### src/rtl/round_key_xor_bank.sv
// Round-key XOR stage: runtime-loaded bank of round keys, XORed onto each word
// through a two-stage elastic valid/ready pipeline.
module round_key_xor_bank #(
    parameter int unsigned DATA_W   = 48,
    parameter int unsigned NUM_KEYS = 16,
    parameter int unsigned IDX_W    = $clog2(NUM_KEYS)
) (
    input  logic              clk,
    input  logic              rst,
    input  logic              key_wr_en,
    input  logic [IDX_W-1:0]  key_wr_idx,
    input  logic [DATA_W-1:0] key_wr_data,
    input  logic              key_clear,
    input  logic              in_valid,
    output logic              in_ready,
    input  logic [DATA_W-1:0] in_data,
    input  logic [IDX_W-1:0]  in_round,
    input  logic              in_decrypt,
    output logic              out_valid,
    input  logic              out_ready,
    output logic [DATA_W-1:0] out_data,
    output logic [IDX_W-1:0]  out_round,
    output logic              out_err
);

    localparam int unsigned SLOTS = 1 << IDX_W;

    // One bit per addressable index: set when the index names a real key entry.
    function automatic logic [SLOTS-1:0] range_mask();
        logic [SLOTS-1:0] m;
        m = '0;
        for (int unsigned i = 0; i < SLOTS; i++) begin
            m[i] = (i < NUM_KEYS);
        end
        return m;
    endfunction

    localparam logic [SLOTS-1:0] RANGE_MASK = range_mask();

    logic [DATA_W-1:0] keys [SLOTS];
    logic [SLOTS-1:0]  loaded;

    logic              s1_valid;
    logic [DATA_W-1:0] s1_data;
    logic [DATA_W-1:0] s1_key;
    logic [IDX_W-1:0]  s1_round;
    logic              s1_err;

    logic              s2_adv;
    logic              s1_adv;
    logic              accept;
    logic              wr_ok;
    logic              in_range;
    logic [IDX_W-1:0]  sel_idx;
    logic [DATA_W-1:0] sel_key;
    logic              sel_err;

    always_comb begin
        s2_adv   = !out_valid || out_ready;
        s1_adv   = s1_valid && s2_adv;
        in_ready = !s1_valid || s2_adv;
        accept   = in_valid && in_ready;
        wr_ok    = key_wr_en && RANGE_MASK[key_wr_idx];
    end

    // Key selection uses the registered bank, so a same-cycle write is not bypassed.
    always_comb begin
        in_range = RANGE_MASK[in_round];
        sel_idx  = in_decrypt ? (IDX_W'(NUM_KEYS - 1) - in_round) : in_round;
        sel_key  = in_range ? keys[sel_idx] : '0;
        sel_err  = !in_range || !loaded[sel_idx];
    end

    // Key bank: clear first, then the write, so a simultaneous write stays loaded.
    always_ff @(posedge clk or posedge rst) begin
        if (rst) begin
            for (int unsigned i = 0; i < SLOTS; i++) begin
                keys[i] <= '0;
            end
            loaded <= '0;
        end else begin
            if (key_clear) begin
                loaded <= '0;
            end
            if (wr_ok) begin
                keys[key_wr_idx]   <= key_wr_data;
                loaded[key_wr_idx] <= 1'b1;
            end
        end
    end

    always_ff @(posedge clk or posedge rst) begin
        if (rst) begin
            s1_valid <= 1'b0;
            s1_data  <= '0;
            s1_key   <= '0;
            s1_round <= '0;
            s1_err   <= 1'b0;
        end else if (accept) begin
            s1_valid <= 1'b1;
            s1_data  <= in_data;
            s1_key   <= sel_key;
            s1_round <= in_round;
            s1_err   <= sel_err;
        end else if (s1_adv) begin
            s1_valid <= 1'b0;
        end
    end

    // Output stage holds its payload while stalled downstream.
    always_ff @(posedge clk or posedge rst) begin
        if (rst) begin
            out_valid <= 1'b0;
            out_data  <= '0;
            out_round <= '0;
            out_err   <= 1'b0;
        end else if (s2_adv) begin
            out_valid <= s1_valid;
            if (s1_valid) begin
                out_data  <= s1_data ^ s1_key;
                out_round <= s1_round;
                out_err   <= s1_err;
            end
        end
    end

endmodule

### config.mk
export PLATFORM = ihp-sg13g2
export DESIGN_NAME = round_key_xor_bank
export DESIGN_NICKNAME = d
export VERILOG_FILES = /design/src/rtl/round_key_xor_bank.sv
export SDC_FILE = /design/constraint.sdc
export NUM_CORES = 2
export LEC_CHECK = 0
export BUFFER_PORTS_ARGS = -buffer_cell sg13g2_buf_2
export CAP_MARGIN = 25
export CELL_PAD_IN_SITES_DETAIL_PLACEMENT = 1
export CELL_PAD_IN_SITES_GLOBAL_PLACEMENT = 1
export CORE_ASPECT_RATIO = 1.5
export CORE_MARGIN = 17
export CORE_UTILIZATION = 53
export CTS_BUF_LIST = sg13g2_buf_8
export CTS_CLUSTER_DIAMETER = 30
export CTS_CLUSTER_SIZE = 7
export DETAILED_ROUTE_END_ITERATION = 6
export PLACE_DENSITY = 0.91
export RECOVER_POWER = 50
export SLEW_MARGIN = 0
export SYNTH_ARGS = -nofsm -noshare
export SYNTH_HDL_FRONTEND = slang
export SYNTH_SLANG_ARGS = --single-unit
export TNS_END_PERCENT = 30
### constraint.sdc
create_clock -name clk -period 27 [get_ports clk]
set_input_delay 4.05 -clock clk [delete_from_list [all_inputs] [get_ports clk]]
set_output_delay 4.05 -clock clk [all_outputs]
set_load 0.02 [all_outputs]
[After elaboration in Yosys (flattened, before gate mapping)]
Memories as Yosys holds them, arrays and structs flattened.
Cells that the tools add are included.
Storage, ports and cells
  input port bits: 111
  output and inout port bits: 55
  word-level logic and storage cells: 72
  bits in registers: 940
  ROM bits: 32
  memories: 2
Memories
  (name not given): depth 16, width 1, read ports 1, clocked after memory_dff 0, write ports 0, RTL line 68  | in_range = RANGE_MASK[in_round];
  (name not given): depth 16, width 1, read ports 1, clocked after memory_dff 0, write ports 0, RTL line 63  | wr_ok = key_wr_en && RANGE_MASK[key_wr_idx];
Operators by class
  $lt $le $gt $ge: 7
  reduce and logical (&&, ||, !) cells: 14
  muxes and demuxes: 18
  add/subtract/negate cells: 1
  bitwise gates (word level): 4
Operators by type and width (count)
  bitwise mux 768 bit: 1
  binary-select mux 48 bit (select 4 bit): 1
  demux 48 bit (select 4 bit): 1
  two-way mux 48 bit: 4
  bitwise XOR 48 bit: 1
  two-way mux 16 bit: 2
  OR 16 bit: 1
  less-than comparator 4 x 5 -> 1 bit (second input constant): 3
  greater-or-equal comparator 5 bit (second input constant): 2
  NOT 4 -> 5 bit: 2
  two-way mux 1 bit: 6
  logical AND 1 bit: 5
  less-than comparator 5 x 1 -> 1 bit (second input constant): 1
  binary-select mux 1 bit (select 4 bit): 1
  demux 1 bit (select 4 bit): 1
  greater-or-equal comparator 4 x 1 -> 1 bit (second input constant): 1
  logical NOT 1 bit: 4
  two-way mux 4 bit: 1
  subtractor 4 bit (first input constant): 1
  logical OR 1 bit: 3
  AND reduction 2 bit: 1
  nonzero test 2 bit: 1

[Logic depth before layout (Yosys ltp)]
  depth in word-level cells: 7
  gate-level depth with buffers: 11
  mapped depth without buffers: 6

[Worst setup path after synthesis]
Ideal clock, no wire load.
  path kind: input port to output port
  start: in out_ready
  end: out in_ready
  arrival: 4245 ps
  setup slack: 18705 ps
  cell stages on the path: 2
  buffers on the path: 1
  cell sequence: nand3b_1 > buf_2
Between the ends
  longest elaborated chain between the ends: 2
Ends and longest elaborated chain
  start: declaration: RTL line 20  | input logic out_ready,
  logical OR 1 bit: RTL line 59  | s2_adv = !out_valid || out_ready;
  logical OR 1 bit: RTL line 61  | in_ready = !s1_valid || s2_adv;
  end: declaration: RTL line 15  | output logic in_ready,
No other way between the ends.

[Final worst setup path]
Same ends and word-level chain as after synthesis.

==> metrics.md <==
| Metric | Value |
|---|---|
| Post-Syn Area | `83400 sq um` |
| Synth area leader | `dfrbpq_1` |
| Share of the synthesized area in the top cell type | `55.2%` |
| Area after DPL | `83500 sq um` |
| Multi-input gate area | `30900 sq um` |
| # hold bufs at CTS | `0` |
| Hold Vio Cnt, Final | `0` |
| Design Area, Final | `90600 sq um` |
| Most used DFF post-synth | `dfrbpq_1` |
| Rows | `128` |
| Worst hold path class | `register to register` |
| Area delta synth->final | `8.57%` |
| Violated checks | `fanout limit` |
| Wire length per cell | `48.9 um` |
| Status | `finished, violations left` |
| Top cells by area, synth | `dfrbpq_1 55%, mux2_1 17%, mux4_1 3.1%` |
| Max cap viols | `0` |
| DIE AREA | `186000 sq um` |
| Chip height | `520 um` |
| Register area | `46000 sq um` |
| Pre-antenna DRT Iters | `5` |
| Layout fillers | `9149` |
| Starting density of the core | `53.3%` |
| CP Capture Type | `primary output` |
| Iteration-0 DRC Markers | `3421` |
| Pwr/cell area | `46.0 nW/um^2` |
| Ant. Diodes | `0` |
| Skew-Pair Late Insertion Delay | `0.48 ns` |
| Critical path required time | `22.95 ns` |
| Initial antenna violation count | `0` |
| Nets@finish | `4486` |
| Post_cts resized | `0` |
| Pleak | `4280 nW` |
| Total track usage | `15.0%` |
| First-pass GRT wire length | `321000 um` |
| Drt drc | `0` |
| Count leader, synth | `dfrbpq_1` |
| Via count | `36500` |
| # setup viols final | `0` |
| Hold Slack | `0.280 ns` |
| Vias in the first global route | `36300` |
| Max Slew Vio Count | `0` |
| Count of cell types in the netlist | `35` |
| Pins over their fanout limit | `1` |
| Clock sinks | `940` |
| Critical Path Fanout Max | `4` |
| Ports | `166` |
| Cts bufs inserted | `237` |
| Combinational power share | `11.7%` |
| Root Buffer | `buf_8` |
| Largest net degree at the start of global routing | `17` |
| Tightest Pin Transition | `1.27 ns` |
| Post-layout min period | `8.47 ns` |
| Slew HR | `49.4%` |
| Skew final | `0.0188 ns` |
| Net Sw Frac | `21.1%` |
| Htree depth | `5` |
| Unrepaired setup endpoints after global routing | `false` |
| Vias per cell | `8.09` |
| TritonCTS clock tree | `done` |
| Synthesized net count | `3869` |
| Clock slew seen by the registers of the worst setup and hold paths | `0.03 ns` |
| Clk buf depth | `4` |
| Post-CTS setup buffers | `0` |
| Final ANT Viol Nets | `0` |
| Tap Count | `0` |
| GPL Wtd Cong | `0.500` |
| Ys Warns | `1` |
| Grt total ovfl | `0` |
| Crit share post-route | `31.4%` |
| Avg Inst Size Synth | `22.2 sq um` |
| Crit path launch type | `input pin` |
| Detailed placement HPWL | `141000 um` |
| Fraction of layout cells with a size suffix above 1 | `10.2%` |
| WL final | `221000 um` |
| Finished Core Util | `57.9%` |
| PortBufs | `165` |
| Arr. time, crit path | `4.42 ns` |
| Post-Synthesis Cells | `3758` |
| Chip width | `358 um` |
| Fmax | `118 MHz` |
| Core area | `157000 sq um` |
| Critical path type | `input pin to primary output` |
| Setup tns final | `0 ns` |
| Top post-synthesis cells by count | `940 x dfrbpq_1, 800 x mux2_1, 250 x nand2_1, 233 x a22oi_1, 193 x o21ai_1` |
| Sequential area share after synthesis | `55.2%` |
| Max IR drop VDD | `0.872 mV` |
| Clock power frac | `30.0%` |
| Sequential share of power | `58.3%` |
| Switching pwr | `0.877 mW` |
| Pint | `3.28 mW` |
| Number of synthesized register bits | `940` |
[sequential cells by signal, summed over array words and instances, names as in the netlist]
register	cells
keys	768
loaded	16
out_data	48
out_err	1
out_round	4
out_valid	1
s1_data	48
s1_err	1
s1_key	48
s1_round	4
s1_valid	1
[final cells by class]
cell class                      count  area share, %
Inverter                          102          0.613
Sequential cell                   940           50.8
Multi-Input combinational cell   2311           34.1
Clock buffer                      273           7.11
Clock inverter                    103          0.855
Timing Repair Buffer              783           6.49
[stage by stage]
stage	instances	setup WS, ns	power (mW)
floorplan	3758	7.00	2.86
global placement	4136	18.54	2.83
detailed placement	4136	18.54	2.88
CTS	4512	18.54	4.14
global route	4512	18.48	4.26
finish	4512	18.53	4.16
[critical path, stage by stage]
cell	delay, ns
buf_1	0.06
nand3b_1	0.17
buf_2	0.15
[per-layer routing]
layer	share of wire, %	wire (um)	track usage (%)
Metal5	0.17	379	0.0570
Metal4	11	23800	2.68
Metal3	37	80900	19.4
Metal2	52	116000	40.2
[worst paths after layout]
path	from	to	slack, ns	depth (start not counted)
max	out_ready	in_ready	18.53	3
min	out_data[34]	out_data[34]	0.28	2
max reg2reg	out_valid	s1_key[5]	24.69	8
min reg2reg	out_data[34]	out_data[34]	0.28	2
max in group asynchronous	rst	keys[280]	20.79	11
min in group asynchronous	rst	keys[251]	3.90	2
[logic make-up after synthesis]
family | share of synthesized area [%]
AOI/OAI and AO/OA | 7.40
xor gates and xnor gates | 0.853
buffers and inverters | 7.76
DFF | 55.2
and+or+nand+nor | 8.23
muxes | 20.6
[placed cells by master (no fill, tap or decap)]
cell	instances
a221oi_1	48
inv_4	26
mux2_1	800
o21ai_1	193
or2_1	19
buf_1	677
nand4_1	1
nand3_1	130
a22oi_1	233
inv_1	139
dfrbpq_1	940
inv_2	40
nor2b_1	50
mux2_2	2
nor4_1	26
and2_1	7
nand3b_1	25
nor2_1	70
xnor2_1	49
nor2b_2	4
nand2_1	253
nor3_2	1
a21oi_1	129
or3_2	1
nand2b_1	145
nand2_2	3
nor2_2	3
nor4_2	1
a21o_1	2
buf_8	273
buf_2	106
and4_1	17
nor3_1	31
mux4_1	68
[power by group through the flow]
stage               Sequential (mW)  Clock (mW)  Combinational (mW)
finish                         2.43        1.25               0.487
global route                   2.45        1.29               0.521
CTS                            2.42        1.23               0.487
detailed placement             2.42           0               0.456
global placement               2.40           0               0.429
floorplan                      2.51           0               0.344
(Power assumes the default switching activity.)
